**src/rtl/mips_multicycle_control.sv**
```systemverilog
// Multi-cycle MIPS control sequencer.
// Moore FSM that steps the shared-memory datapath through fetch, decode,
// execute, memory and write-back. It counts retired instructions and flags
// unsupported opcodes.
module mips_multicycle_control #(
   parameter int CNT_W = 32
) (
   input  logic             clk,
   input  logic             reset,
   input  logic [5:0]       opcode,
   input  logic             zero,
   input  logic             mem_ready,
   output logic             PCWrite,
   output logic             PCWriteCond,
   output logic             IorD,
   output logic             MemRead,
   output logic             MemWrite,
   output logic             MemtoReg,
   output logic             IRWrite,
   output logic             RegWrite,
   output logic             RegDst,
   output logic             ALUSrcA,
   output logic [1:0]       ALUSrcB,
   output logic [1:0]       ALUOp,
   output logic [1:0]       PCSource,
   output logic [3:0]       state_dbg,
   output logic             illegal_op,
   output logic [CNT_W-1:0] instr_retired
);

   typedef enum logic [3:0] {
      S_FETCH   = 4'd0,
      S_DECODE  = 4'd1,
      S_MEMADDR = 4'd2,
      S_MEMRD   = 4'd3,
      S_MEMWB   = 4'd4,
      S_MEMWR   = 4'd5,
      S_EXEC    = 4'd6,
      S_RWB     = 4'd7,
      S_BRANCH  = 4'd8,
      S_JUMP    = 4'd9,
      S_ADDIEX  = 4'd10,
      S_ADDIWB  = 4'd11
   } state_t;

   typedef struct packed {
      logic       pc_write;
      logic       pc_write_cond;
      logic       i_or_d;
      logic       mem_read;
      logic       mem_write;
      logic       mem_to_reg;
      logic       ir_write;
      logic       reg_write;
      logic       reg_dst;
      logic       alu_src_a;
      logic [1:0] alu_src_b;
      logic [1:0] alu_op;
      logic [1:0] pc_source;
   } ctl_t;

   localparam logic [5:0] OP_R    = 6'b000000;
   localparam logic [5:0] OP_LW   = 6'b100011;
   localparam logic [5:0] OP_SW   = 6'b101011;
   localparam logic [5:0] OP_BEQ  = 6'b000100;
   localparam logic [5:0] OP_J    = 6'b000010;
   localparam logic [5:0] OP_ADDI = 6'b001000;

   // Moore part of the datapath controls for a given state; the FETCH
   // IRWrite/PCWrite terms depend on mem_ready and are added later.
   function automatic ctl_t state_ctl(input state_t st);
      ctl_t c;
      c = '0;
      case (st)
         S_FETCH: begin
            c.mem_read  = 1'b1;
            c.alu_src_b = 2'b01;
         end
         S_DECODE:  c.alu_src_b = 2'b11;
         S_MEMADDR, S_ADDIEX: begin
            c.alu_src_a = 1'b1;
            c.alu_src_b = 2'b10;
         end
         S_MEMRD: begin
            c.mem_read = 1'b1;
            c.i_or_d   = 1'b1;
         end
         S_MEMWR: begin
            c.mem_write = 1'b1;
            c.i_or_d    = 1'b1;
         end
         S_MEMWB: begin
            c.reg_write  = 1'b1;
            c.mem_to_reg = 1'b1;
         end
         S_EXEC: begin
            c.alu_src_a = 1'b1;
            c.alu_op    = 2'b10;
         end
         S_RWB: begin
            c.reg_write = 1'b1;
            c.reg_dst   = 1'b1;
         end
         S_ADDIWB:  c.reg_write = 1'b1;
         S_BRANCH: begin
            c.alu_src_a     = 1'b1;
            c.alu_op        = 2'b01;
            c.pc_write_cond = 1'b1;
            c.pc_source     = 2'b01;
         end
         S_JUMP: begin
            c.pc_write  = 1'b1;
            c.pc_source = 2'b10;
         end
         default:   c = '0;
      endcase
      return c;
   endfunction

   state_t           r_state;
   ctl_t             r_ctl;
   logic [CNT_W-1:0] r_instr_retired;
   state_t           w_next_state;
   logic             w_retire;
   logic             w_supported;
   logic             w_state_legal;
   ctl_t             w_ctl;
   logic             w_unused_zero;

   // The branch decision is made in the datapath; zero is only observed here.
   assign w_unused_zero = zero;

   // Opcode support check used by DECODE and the illegal-opcode flag.
   always_comb begin
      w_supported = 1'b0;
      case (opcode)
         OP_R, OP_LW, OP_SW, OP_BEQ, OP_J, OP_ADDI: w_supported = 1'b1;
         default:                                   w_supported = 1'b0;
      endcase
   end

   // Next-state selection and retirement detection.
   always_comb begin
      w_next_state = S_FETCH;
      w_retire     = 1'b0;
      case (r_state)
         S_FETCH:   w_next_state = mem_ready ? S_DECODE : S_FETCH;
         S_DECODE: begin
            case (opcode)
               OP_LW, OP_SW: w_next_state = S_MEMADDR;
               OP_R:         w_next_state = S_EXEC;
               OP_BEQ:       w_next_state = S_BRANCH;
               OP_J:         w_next_state = S_JUMP;
               OP_ADDI:      w_next_state = S_ADDIEX;
               default:      w_next_state = S_FETCH;
            endcase
         end
         S_MEMADDR: w_next_state = (opcode == OP_SW) ? S_MEMWR : S_MEMRD;
         S_MEMRD:   w_next_state = mem_ready ? S_MEMWB : S_MEMRD;
         S_MEMWR: begin
            w_next_state = mem_ready ? S_FETCH : S_MEMWR;
            w_retire     = mem_ready;
         end
         S_EXEC:    w_next_state = S_RWB;
         S_ADDIEX:  w_next_state = S_ADDIWB;
         S_MEMWB, S_RWB, S_ADDIWB, S_BRANCH, S_JUMP: begin
            w_next_state = S_FETCH;
            w_retire     = 1'b1;
         end
         default:   w_next_state = S_FETCH;
      endcase
   end

   // State, registered control vector (decoded for the state being entered)
   // and retired-instruction counter.
   always_ff @(posedge clk or posedge reset) begin
      if (reset) begin
         r_state         <= S_FETCH;
         r_ctl           <= state_ctl(S_FETCH);
         r_instr_retired <= '0;
      end else begin
         r_state <= w_next_state;
         r_ctl   <= state_ctl(w_next_state);
         if (w_retire) begin
            r_instr_retired <= r_instr_retired + {{(CNT_W-1){1'b0}}, 1'b1};
         end else begin
            r_instr_retired <= r_instr_retired;
         end
      end
   end

   assign w_state_legal = (r_state <= S_ADDIWB);

   // Final control vector: silence everything in unused encodings, kill the
   // strobes while reset is held, and add the FETCH mem_ready terms.
   always_comb begin
      w_ctl = r_ctl;
      if (!w_state_legal) begin
         w_ctl = '0;
      end else if (reset) begin
         w_ctl.pc_write      = 1'b0;
         w_ctl.pc_write_cond = 1'b0;
         w_ctl.mem_read      = 1'b0;
         w_ctl.mem_write     = 1'b0;
         w_ctl.ir_write      = 1'b0;
         w_ctl.reg_write     = 1'b0;
      end else begin
         w_ctl.pc_write = r_ctl.pc_write | ((r_state == S_FETCH) & mem_ready);
         w_ctl.ir_write = r_ctl.ir_write | ((r_state == S_FETCH) & mem_ready);
      end
   end

   assign PCWrite       = w_ctl.pc_write;
   assign PCWriteCond   = w_ctl.pc_write_cond;
   assign IorD          = w_ctl.i_or_d;
   assign MemRead       = w_ctl.mem_read;
   assign MemWrite      = w_ctl.mem_write;
   assign MemtoReg      = w_ctl.mem_to_reg;
   assign IRWrite       = w_ctl.ir_write;
   assign RegWrite      = w_ctl.reg_write;
   assign RegDst        = w_ctl.reg_dst;
   assign ALUSrcA       = w_ctl.alu_src_a;
   assign ALUSrcB       = w_ctl.alu_src_b;
   assign ALUOp         = w_ctl.alu_op;
   assign PCSource      = w_ctl.pc_source;
   assign state_dbg     = r_state;
   assign illegal_op    = ~reset & (r_state == S_DECODE) & ~w_supported;
   assign instr_retired = r_instr_retired;

endmodule
```
**config.mk**
```make
export PLATFORM = asap7
export DESIGN_NAME = mips_multicycle_control
export DESIGN_NICKNAME = d
export VERILOG_FILES = /design/src/rtl/mips_multicycle_control.sv
export SDC_FILE = /design/constraint.sdc
export NUM_CORES = 1
export LEC_CHECK = 0
export ABC_AREA = 1
export BUFFER_PORTS_ARGS = -buffer_cell BUFx2_ASAP7_75t_R
export CORE_AREA = 2 2 11.6 11.8
export CORNER = TC
export CTS_CLUSTER_SIZE = 16
export DETAILED_ROUTE_END_ITERATION = 12
export DIE_AREA = 0 0 13.6 13.8
export PLACE_DENSITY = 0.82
export SLEW_MARGIN = 20
export SYNTH_ARGS = -nofsm -noshare
export SYNTH_HDL_FRONTEND = slang
export SYNTH_SLANG_ARGS = --single-unit
```
**constraint.sdc**
```tcl
# times in ps, capacitances in fF
create_clock -name clk -period 290 [get_ports clk]
set_input_delay 14.5 -clock clk [delete_from_list [all_inputs] [get_ports clk]]
set_output_delay 14.5 -clock clk [all_outputs]
set_load 1 [all_outputs]
```
# Word-level counts from Yosys, hierarchy flattened
# Cells that the tools add are included.
# word_totals
reg_bits	51
# classes
n_eq_ne	27
n_mux	31
add_sub_neg	1
n_lt_le_gt_ge	1
n_bitwise	6
reduce_logical	11
# ops
op	n
$add A32 B1 Y32 const B	1
$eq A4 B3 Y1 const B	8
$eq A4 B4 Y1 const B	8
$pmux W4 S7	1
$pmux W4 S5	1
$mux W1	17
$eq A4 B2 Y1 const B	4
$eq A6 B6 Y1 const B	2
$mux W3	3
$eq A4 B1 Y1 const B	2
$logic_not A4 Y1	2
$mux W2	4
$mux W8	1
$pmux W2 S2	2
$reduce_or A2 Y1	4
$eq A6 B2 Y1 const B	1
$eq A6 B3 Y1 const B	1
$eq A6 B4 Y1 const B	1
$logic_not A6 Y1	1
$pmux W2 S3	1
$reduce_or A6 Y1	1
$reduce_or A5 Y1	1
$le A4 B4 Y1 const B	1
$reduce_or A4 Y1	1
5 further kinds	8

# Longest topological paths before layout
# Gate-level depths: netlist (run 1).
# logic_depth
depth_word	7
ltp_mapped	11

# Worst setup path after synthesis (run 1)
# No wires, ideal clock.
# synth_timing
path_type	register -> register
startpoint	register r_state[1], in the netlist state_dbg[1]
endpoint	register r_instr_retired[3], in the netlist instr_retired[3]
setup_slack_ps	0.6
period_less_slack_ps	289.4
stages_incl_launch_ff	10
n_path_buf	1
arrival_time_ps	270.5
path_cell_list	DFFASRHQNx1 -> INVx3 -> NOR2x1 -> AND3x4 -> NOR2x2 -> BUFx12f -> NOR2x2 -> NAND2x2 -> NOR2x1 -> XOR2x2
# synth_between
elab_chain_len	3
# synth_rtl
item	line_no	text
from (decl)	120	state_t r_state;
from (signal assigned)	182	r_state <= w_next_state;
$eq A4 B3 Y1 or $eq A4 B4 Y1 (tied branches)	146	case (r_state)
$reduce_or A5 Y1	146	
$pmux W1 S2 (*)	146	
to (signal assigned)	185	r_instr_retired <= r_instr_retired + {{(CNT_W-1){1'b0}}, 1'b1};
to (signal assigned)	187	r_instr_retired <= r_instr_retired;
to (decl)	122	logic [CNT_W-1:0] r_instr_retired;
# Every way passes the cells marked *; elsewhere a longest branch is shown, timed or not.
# A chain may end at the register's enable or synchronous reset.

# Final worst setup path (run 1)
# layout_timing
startpoint	register r_state[0], in the netlist state_dbg[0]
endpoint	register r_instr_retired[15], in the netlist instr_retired[15]
# The elaborated chain is that of the path after synthesis.

==> flow_summary_export.csv, run 1 <==
group,metric,value,unit
clocking,root_buffer,"BUFx2",
synth,syn_area,44.5,um^2
clocking,cts_tree,"built",
critical_path,startpoint_type,"flop",
power,p_leak,48.4,nW
placed_design,numPortBuffers,61,
synth,yosysWarnings,1,
timing,relSlewSlack,0.567,
global_route,grt_usage,0.0555,
floorplan,num_rows,35,
timing,setup_viol,1,
global_route,grt_pass1_wl,1.37,mm
power,power,0.522,mW
min_path,hp-class,"in -> reg",
timing,fin_setup_tns,-0.110,ps
timing,fin_crit,290,ps
layout,drive_gt1_frac,0.396,
global_route,grt-ovfl-total,0,
layout,multiInputGateArea,22.7,um^2
synth,synth_top_area_frac,0.409,
critical_path,arrival,328,ps
layout,fin_cells,542,
timing,post-route-period-util,1.00,
timing,rsz0062_at_grt,"true",
timing,clock.fmax,3450,MHz
timing,timing.final.max_slew_violations,0,
floorplan,die_h,13.8,um
timing,final_hold_viol_count,0,
floorplan,die_w,13.6,um
clocking,worstSkewPairLatency,58,ps
route,drtIter0Drc,73,
placed_design,place_inst,512,
power,powerDensity,9170,mW/mm^2
critical_path,path_class,"reg -> reg",
route,first_pass_iters,3,
synth,synth_common_cells,"59 x INVx1, 48 x DFFASRHQNx1, 40 x NOR2x1",
floorplan,fp.dieArea,188,um^2
layout,register_area,18.2,um^2
synth,ys_ff_latch,48,
synth,async_flop_share,1.00,
synth,synth_top_flop_cell,"DFFASRHQNx1",
route,ant_nets,0,
global_route,grt_pass1_vias,2815,
route,wl_per_cell,1.57,um
placed_design,gp_congestion,0.556,
clocking,cts_sinks,48,
global_route,grt_max_degree,46,
synth,avgSynthCellArea,0.139,um^2
floorplan,initial_utilization,0.496,
status,status,"finished, violations left",
critical_path,critPathRequiredTime,328,ps
route,wl_m2,298,um
route,m4WireLength,80,um
critical_path,endpoint_kind,"flop",
placed_design,pre_cts_ws,-6.70,ps
clocking,clk_path_buf_depth,2,
synth,ys_seq_area_frac,0.409,
route,dr_total_vias,3085,
clocking,cts_made_buffers,5,
timing,clock_skew,7.78,ps
synth,synth_top_cell_by_area,"DFFASRHQNx1",
route,route.detailed.drc,0,
critical_path,worst-path-max-fanout,7,
synth,netlist-cell-type-count,31,
timing,fin_ws,-0.110,ps
clocking,htree_levels,2,
layout,n_antenna_cell,0,
synth,netlist_instances,320,
clocking,clk_pin_slew,44,ps
route,routed_wl,852,um
layout,nFillCells,474,
synth,synth.area.top_cells,"DFFASRHQNx1 41%, XOR2x2 9.4%, NOR2x1 7.9%",
floorplan,core,89.8,um^2
route,wl_m3,441,um
status,violations,"negative setup slack",
route,avgViaCountPerCell,5.69,
layout,syn_to_final_growth,27.9,%
layout,nNetsFinal,481,
placed_design,dp_hpwl,695,um
flow_run,maxCapViolations,0,
synth,yosys.cell_count.top_type,"INVx1",
floorplan,ios,63,
power,vdd_drop_max,2.43,mV
timing,worst_pin_slew,138,ps
logic make-up after synthesis:
| group | after synthesis | share of synthesized area |
|---|---|---|
| buffers and inverters | 71 | 0.0851 |
| DFF | 48 | 0.409 |
| xor gates and xnor gates | 28 | 0.101 |
| other | 1 | 0.000982 |
| and+or+nand+nor | 141 | 0.325 |
| AOI/OAI and AO/OA | 31 | 0.0789 |
layout by cell type, fill, tap and decap left out, types with 2 or more instances in the layout:
| master | netlist | routed |
|---|---|---|
| BUFx2 | 1 | 75 |
| AO21x1 | 4 | 4 |
| AND4x1 | 6 | 6 |
| AND5x1 | 2 | 2 |
| BUFx3 | 0 | 26 |
| NOR2x1 | 40 | 38 |
| AND2x2 | 13 | 13 |
| OA211x2 | 2 | 2 |
| NAND2x1 | 30 | 28 |
| INVx3 | 3 | 4 |
| XOR2x1 | 2 | 2 |
| OA21x2 | 3 | 3 |
| NAND3x1 | 6 | 6 |
| DFFASRHQNx1 | 48 | 48 |
| NAND2x2 | 8 | 10 |
| BUFx6f | 0 | 3 |
| AOI21x1 | 17 | 17 |
| TIEHIx1 | 1 | 48 |
| OAI21x1 | 4 | 4 |
| NOR2x2 | 8 | 10 |
| INVx1 | 59 | 57 |
| OR3x1 | 5 | 5 |
| AND3x1 | 16 | 16 |
| XOR2x2 | 26 | 26 |
| OR4x1 | 3 | 3 |
| INVx5 | 1 | 2 |
| BUFx4f | 0 | 3 |
| INVx2 | 5 | 6 |
where the power goes:
part | switching (mW) | leakage, nW | total [mW] | internal [mW]
clock network | 0.0629 | 0.605 | 0.0895 | 0.0266
registers | 0.0153 | 7.87 | 0.186 | 0.171
logic | 0.137 | 40.0 | 0.247 | 0.110
total | 0.215 | 48.4 | 0.522 | 0.307
cell type report:
cell class	count	area share
Multi-Input combinational cell	200	0.399
Sequential cell	48	0.320
Timing Repair Buffer	100	0.141
Inverter	68	0.0568
Tie cell	48	0.0369
Tap cell	70	0.0358
Clock buffer	7	0.00896
Clock inverter	1	0.00179
sequential cells by signal, summed over array words and instances, names as in the netlist:
| name | count |
|---|---|
| state_dbg | 4 |
| r_ctl | 12 |
| instr_retired | 32 |
path summary, 6_finish.rpt:
check                                        startpoint  slack, ps                            end  cells after the start
setup / recovery                 state_dbg[0]$_DFF_PP0_       -0.1  instr_retired[15]$_DFFE_PP0P_                      9
hold / removal                                opcode[0]          3             r_ctl[1]$_DFF_PP0_                      5
setup reg to reg                 state_dbg[0]$_DFF_PP0_       -0.1  instr_retired[15]$_DFFE_PP0P_                      9
hold reg to reg            instr_retired[7]$_DFFE_PP0P_         71   instr_retired[7]$_DFFE_PP0P_                      2
max in group asynchronous                         reset        180             r_ctl[4]$_DFF_PP1_                      5
min in group asynchronous                         reset         13             r_ctl[1]$_DFF_PP0_                      5
metal layers:
metal  part of all wire  track usage  up-vias
M2                 0.35        0.120     1651
M1                    -            -     1224
M4                0.094       0.0201       39
M3                 0.52        0.114      171
M5                0.036       0.0164        0
M6                    0            0        0
M7                    0            0        -
through the flow:
step | util | area (um^2) | hold WS (ps)
2_1_floorplan | - | 46.6 | 26.8
3_3_place_gp | 0.602 | 54.0 | 23.6
3_5_place_dp | 0.602 | 54.0 | 23.6
4_1_cts | 0.620 | 55.7 | 1.01
5_1_grt | 0.634 | 56.9 | 0.0610
6_report | 0.634 | 56.9 | 3.06
critical path, stage by stage, from the launching register on:
cell and delay, ps:
DFFASRHQNx1 86, BUFx3 34, NOR2x2 12, AND3x4 28, NOR2x2 16, BUFx6f 26, NOR2x2 18, NAND2x2 15
NOR2x2 14, XOR2x1 20
what timing repair did:
item	in CTS	in global routing
resized for setup	3	8
hold buffers	6	2
setup endpoints to repair	25	15
pin swaps	0	11
hold endpoints to repair	7	2
setup buffers	6	9
(Power assumes the default switching activity.)
==> run 2, diff against run 1 <==
- CORE_AREA: 2 2 11.6 11.8 -> 2 2 14.3 14.5
- DIE_AREA: 0 0 13.6 13.8 -> 0 0 16.3 16.5
- PLACE_DENSITY: 0.82 -> 0.58
==> run 2 against run 1 <==
The run now ends clean. Combinational power decreased by 2%. Clock skew decreased by 4.3 ps. Critical path type unchanged. Largest power group unchanged. Global-route usage decreased by 1.2 points.
==> flow_summary_export.csv, run 2 (synthesis results as in run 1) <==
group,metric,value,unit
status,status,"completed",
critical_path,startpoint,"state_dbg[0]$_DFF_PP0_",
power,p_comb_frac,0.446,
global_route,grt_pass1_vias,3021,
timing,worst_pin_slew,124,ps
route,first_pass_iters,3,
timing,post-route-period-util,0.984,
min_path,hp-class,"in -> reg",
timing,final_hold_viol_count,0,
min_path,min_from,"opcode[2]",
power,powerDensity,9360,mW/mm^2
critical_path,startpoint_type,"flop",
timing,rsz0062_at_grt,"true",
floorplan,ios,63,
power,power,0.541,mW
critical_path,critPathRequiredTime,333,ps
critical_path,r2r-start,"state_dbg[0]$_DFF_PP0_",
power,internal_power,0.326,mW
timing,setup_viol,0,
power,p_leak,48.9,nW
clocking,clk_path_buf_depth,2,
layout,final_cell_mix,"67 x BUFx2, 57 x INVx1, 48 x DFFASRHQNx1, 48 x TIEHIx1, 36 x NOR2x1",
placed_design,gp_congestion,0.522,
power,switchingPower,0.214,mW
layout,nNetsFinal,480,
floorplan,fp.dieArea,269,um^2
route,avgViaCountPerCell,5.42,
clocking,cts_sinks,48,
timing,relSlewSlack,0.613,
power,vdd_drop_max,2.17,mV
flow_run,maxCapViolations,0,
route,ant_nets,0,
critical_path,path_class,"reg -> reg",
critical_path,slowest_stage,"DFFASRHQNx1",
timing,timing.final.max_slew_violations,0,
route,routed_wl,914,um
layout,drive_gt1_frac,0.399,
critical_path,endpoint_kind,"flop",
layout,n_antenna_cell,0,
critical_path,arrival,329,ps
floorplan,initial_utilization,0.300,
global_route,grt_usage,0.0434,
critical_path,max_stage_delay,83,ps
layout,final_common_cell,"BUFx2",
power,p_clk_frac,0.208,
placed_design,placed_cell_area,54.8,um^2
route,drtIter0Drc,35,
layout,design_area,57.7,um^2
global_route,grt-ovfl-total,0,
floorplan,die_w,16.3,um
placed_design,dp_hpwl,744,um
clocking,worstSkewPairLatency,60,ps
clocking,htree_levels,2,
clocking,cts_tree,"built",
critical_path,worst-path-max-fanout,4,
clocking,clk_pin_slew,27,ps
route,route.detailed.drc,0,
layout,syn_to_final_growth,29.6,%
floorplan,num_rows,45,
timing,clock.fmax,3510,MHz
layout,largest_reg_flops,32,
clocking,root_buffer,"BUFx4",
global_route,grt_max_degree,39,
power,seqPwrFrac,0.346,
route,wl_per_cell,1.63,um
critical_path,cp_top_family,"simple AND/OR/NAND/NOR gates",
floorplan,die_h,16.5,um
timing,fin_crit,285,ps
route,dr_total_vias,3040,
global_route,grt_pass1_wl,1.49,mm
clocking,cts_made_buffers,5,
power,netSwitchingFraction,0.396,
critical_path,cp.buffers_inverters,2,
placed_design,numPortBuffers,61,
critical_path,worstPathCellList,"INVx5 -> NAND2x2 -> NAND2x1 -> AOI21x1 -> NOR2x2 -> BUFx6f -> NOR2x2 -> NAND2x2 -> NOR2x1 -> XOR2x2",
timing,clock_skew,3.47,ps
floorplan,core,148,um^2
run 2: routing by layer:
layer,wire length [um],global-route usage,share of wire
M2,339,0.0867,0.37
M3,478,0.0939,0.52
M4,70,0.0180,0.077
M5,27,0.0115,0.030
M6,0,0,0
M7,0,0,0
run 2: what timing repair did:
action	CTS	global route
pin swaps	0	10
endpoints found under the setup margin	21	13
endpoints found under the hold margin	14	0
gates cloned	0	0
setup buffers	4	11
hold buffers	7	0
gates resized for setup	3	7
run 2: power groups by stage:
| stage | sequential (mW) | combinational [mW] | clock, mW |
|---|---|---|---|
| after floorplan | 0.200 | 0.149 | 0 |
| final | 0.187 | 0.241 | 0.113 |
| after detailed placement | 0.194 | 0.219 | 0 |
| after CTS | 0.187 | 0.230 | 0.117 |
| after global placement | 0.193 | 0.219 | 0 |
| after global routing | 0.188 | 0.254 | 0.122 |
run 2: layout make-up:
type / count / area, um^2
Tie cell: 48 / 2.10
Multi-Input combinational cell: 200 / 22.9
Clock inverter: 1 / 0.0875
Timing Repair Buffer: 99 / 7.87
Sequential cell: 48 / 18.2
Tap cell: 90 / 2.62
Fill cell: 747 / 90.5
Inverter: 68 / 3.24
Clock buffer: 7 / 0.758
run 2: final timing paths:
kind | end | slack, ps | depth (start not counted)
min in group asynchronous | r_ctl[12]$_DFF_PP1_ | 12 | 5
hold / removal | r_ctl[3]$_DFF_PP0_ | 4 | 4
hold reg to reg | instr_retired[7]$_DFFE_PP0P_ | 73 | 2
setup / recovery | instr_retired[3]$_DFFE_PP0P_ | 5 | 10
max in group asynchronous | instr_retired[19]$_DFFE_PP0P_ | 188 | 6
setup reg to reg | instr_retired[3]$_DFFE_PP0P_ | 5 | 10
run 2: stage by stage:
stage	setup slack, ps	setup TNS [ps]	std cells	utilization	hold slack [ps]
after floorplan	0.584	0	367	-	26.8
after global placement	-2.05	-2.05	533	0.370	33.2
after detailed placement	-5.66	-10.9	533	0.370	33.4
after CTS	0.436	0	550	0.381	2.63
after global routing	-8.00	-14.5	561	0.389	4.54
final	4.78	0	561	0.389	4.27
run 2: tightest hold or removal path, delay by kind of cell:
family / cells / cell delay (ps)
and+or+nand+nor: 3 / 45
buffers and inverters: 1 / 19
==> run 3, diff against run 2 <==
- PLACE_DENSITY: 0.58 -> 0.57
- clock period: 290 -> 300 ps (I/O delays scaled with it)
==> run 3 against run 2 <==
Wire length fell by 0.44%. Critical endpoint is now instr_retired[26]$_DFFE_PP0P_. Clock skew increased by 0.63 ps. Critical path type unchanged. Highest routed layer unchanged. Die area unchanged.
==> flow_summary_export.csv, run 3 (synthesis results as in run 1) <==
group,metric,value,unit
route,ant_nets,0,
floorplan,num_rows,45,
layout,finish.utilization,0.379,
global_route,grt_usage,0.0429,
critical_path,critPathMostFrequentCell,"NOR2x1",
placed_design,gp_congestion,0.534,
clocking,clk_path_buf_depth,2,
layout,multiInputGateArea,22.7,um^2
flow_run,maxCapViolations,0,
global_route,grt_max_degree,37,
critical_path,slowest_stage,"DFFASRHQNx1",
global_route,grt_pass1_wl,1.46,mm
timing,final_hold_viol_count,0,
layout,register_area,18.2,um^2
critical_path,max_stage_delay,72,ps
layout,nFillCells,753,
clocking,cts_made_buffers,5,
power,p_leak,46.0,nW
route,avgViaCountPerCell,5.46,
timing,relSlewSlack,0.658,
route,drtIter0Drc,51,
placed_design,pre_cts_ws,-7.00,ps
critical_path,r2r-start,"instr_retired[7]$_DFFE_PP0P_",
placed_design,numPortBuffers,61,
clocking,cts_sinks,48,
power,vdd_drop_max,2.58,mV
critical_path,path_class,"reg -> reg",
critical_path,startpoint_type,"flop",
clocking,htree_levels,2,
critical_path,r2r_cells,8,
timing,rsz0062_at_grt,"true",
critical_path,crit_path_end,"instr_retired[26]$_DFFE_PP0P_",
floorplan,fp.dieArea,269,um^2
route,routed_wl,910,um
critical_path,reg2reg_to,"instr_retired[26]$_DFFE_PP0P_",
clocking,worstSkewPairLatency,60,ps
critical_path,worstPathCellList,"NOR2x1 -> NAND2x1 -> NOR2x1 -> NAND3x2 -> NOR2x1 -> NAND2x2 -> NOR2x1 -> XOR2x2",
layout,n_antenna_cell,0,
layout,drive_gt1_frac,0.374,
floorplan,die_w,16.3,um
layout,syn_to_final_growth,26.2,%
status,status,"completed",
layout,largest_reg_flops,32,
global_route,grt_pass1_vias,2878,
critical_path,endpoint_kind,"flop",
route,wl_per_cell,1.67,um
timing,post-route-period-util,0.970,
clocking,cts_tree,"built",
floorplan,ios,63,
critical_path,worst-path-max-fanout,3,
power,power,0.508,mW
min_path,min_from,"opcode[1]",
clocking,root_buffer,"BUFx4",
critical_path,critPathRequiredTime,344,ps
critical_path,cp.buffers_inverters,0,
power,powerDensity,9040,mW/mm^2
critical_path,arrival,335,ps
route,dr_total_vias,2975,
floorplan,core,148,um^2
critical_path,startpoint,"instr_retired[7]$_DFFE_PP0P_",
layout,final_cell_mix,"67 x BUFx2, 57 x INVx1, 48 x DFFASRHQNx1, 48 x TIEHIx1, 39 x NOR2x1",
timing,timing.final.max_slew_violations,0,
global_route,grt-ovfl-total,0,
layout,final_common_cell,"BUFx2",
layout,nNetsFinal,464,
route,first_pass_iters,2,
floorplan,die_h,16.5,um
timing,fin_crit,291,ps
placed_design,dp_hpwl,768,um
timing,clock_skew,4.10,ps
floorplan,initial_utilization,0.300,
timing,setup_viol,0,
min_path,hp-class,"in -> reg",
critical_path,cp_top_family,"simple AND/OR/NAND/NOR gates",
timing,fin_ws,8.98,ps
route,route.detailed.drc,0,
clocking,clk_pin_slew,27,ps
critical_path,crit_cells,8,
critical_path,reg2reg_slack,9,ps
timing,worst_pin_slew,109,ps
timing,clock.fmax,3440,MHz
[run 3: worst min-delay path by stage]
stage                                         to  slack (ps)  depth (start not counted)
after floorplan           state_dbg[2]$_DFF_PP0_          27                          2
after CTS                     r_ctl[0]$_DFF_PP0_       0.009                          4
after detailed placement      r_ctl[0]$_DFF_PP0_          36                          2
after global placement        r_ctl[1]$_DFF_PP0_          35                          2
final                         r_ctl[1]$_DFF_PP0_           5                          4
after global routing          r_ctl[1]$_DFF_PP0_           3                          4
[run 3: stage by stage]
step           instances  hold WS (ps)  area, um^2  TNS (ps)
4_1_cts              545       0.00885        56.1         0
6_report             545          4.85        56.2         0
5_1_grt              545          2.92        56.2     -1.91
2_1_floorplan        367          27.3        46.6         0
3_5_place_dp         530          35.6        54.5     -9.28
3_3_place_gp         530          35.2        54.5     -2.46
[run 3: worst register-to-register path, stage by stage (launching register included)]
cell	delay (ps)
DFFASRHQNx1	72
NOR2x1	21
NAND2x1	22
NOR2x1	32
NAND3x2	34
NOR2x1	25
NAND2x2	17
NOR2x1	18
XOR2x2	36
[run 3: per-layer routing]
metal  routed length (um)  track usage
M2                    341       0.0880
M3                    464       0.0901
M4                     79       0.0203
M5                     24      0.00962
M6                      0            0
M7                      0            0
[run 3: power breakdown]
group / internal (mW) / switching, mW / total [mW]
Clock: 0.0489 / 0.0612 / 0.110
Combinational: 0.0918 / 0.128 / 0.220
Sequential: 0.166 / 0.0120 / 0.178
[run 3: repair_timing]
action,in CTS,in global routing
hold buffers,4,1
endpoints found under the setup margin,16,9
hold endpoints to repair,15,2
pin swaps,0,2
setup buffers,3,1
resized for setup,3,4
[run 3: cell type report]
cell class              instances  share of cell area
clock buffers                   7              0.0140
clock inverters                 1             0.00130
inverters                      68              0.0576
multi-input cells             200               0.404
flip-flops and latches         48               0.324
well taps                      90              0.0467
tie cells                      48              0.0373
repair buffers                 83               0.116
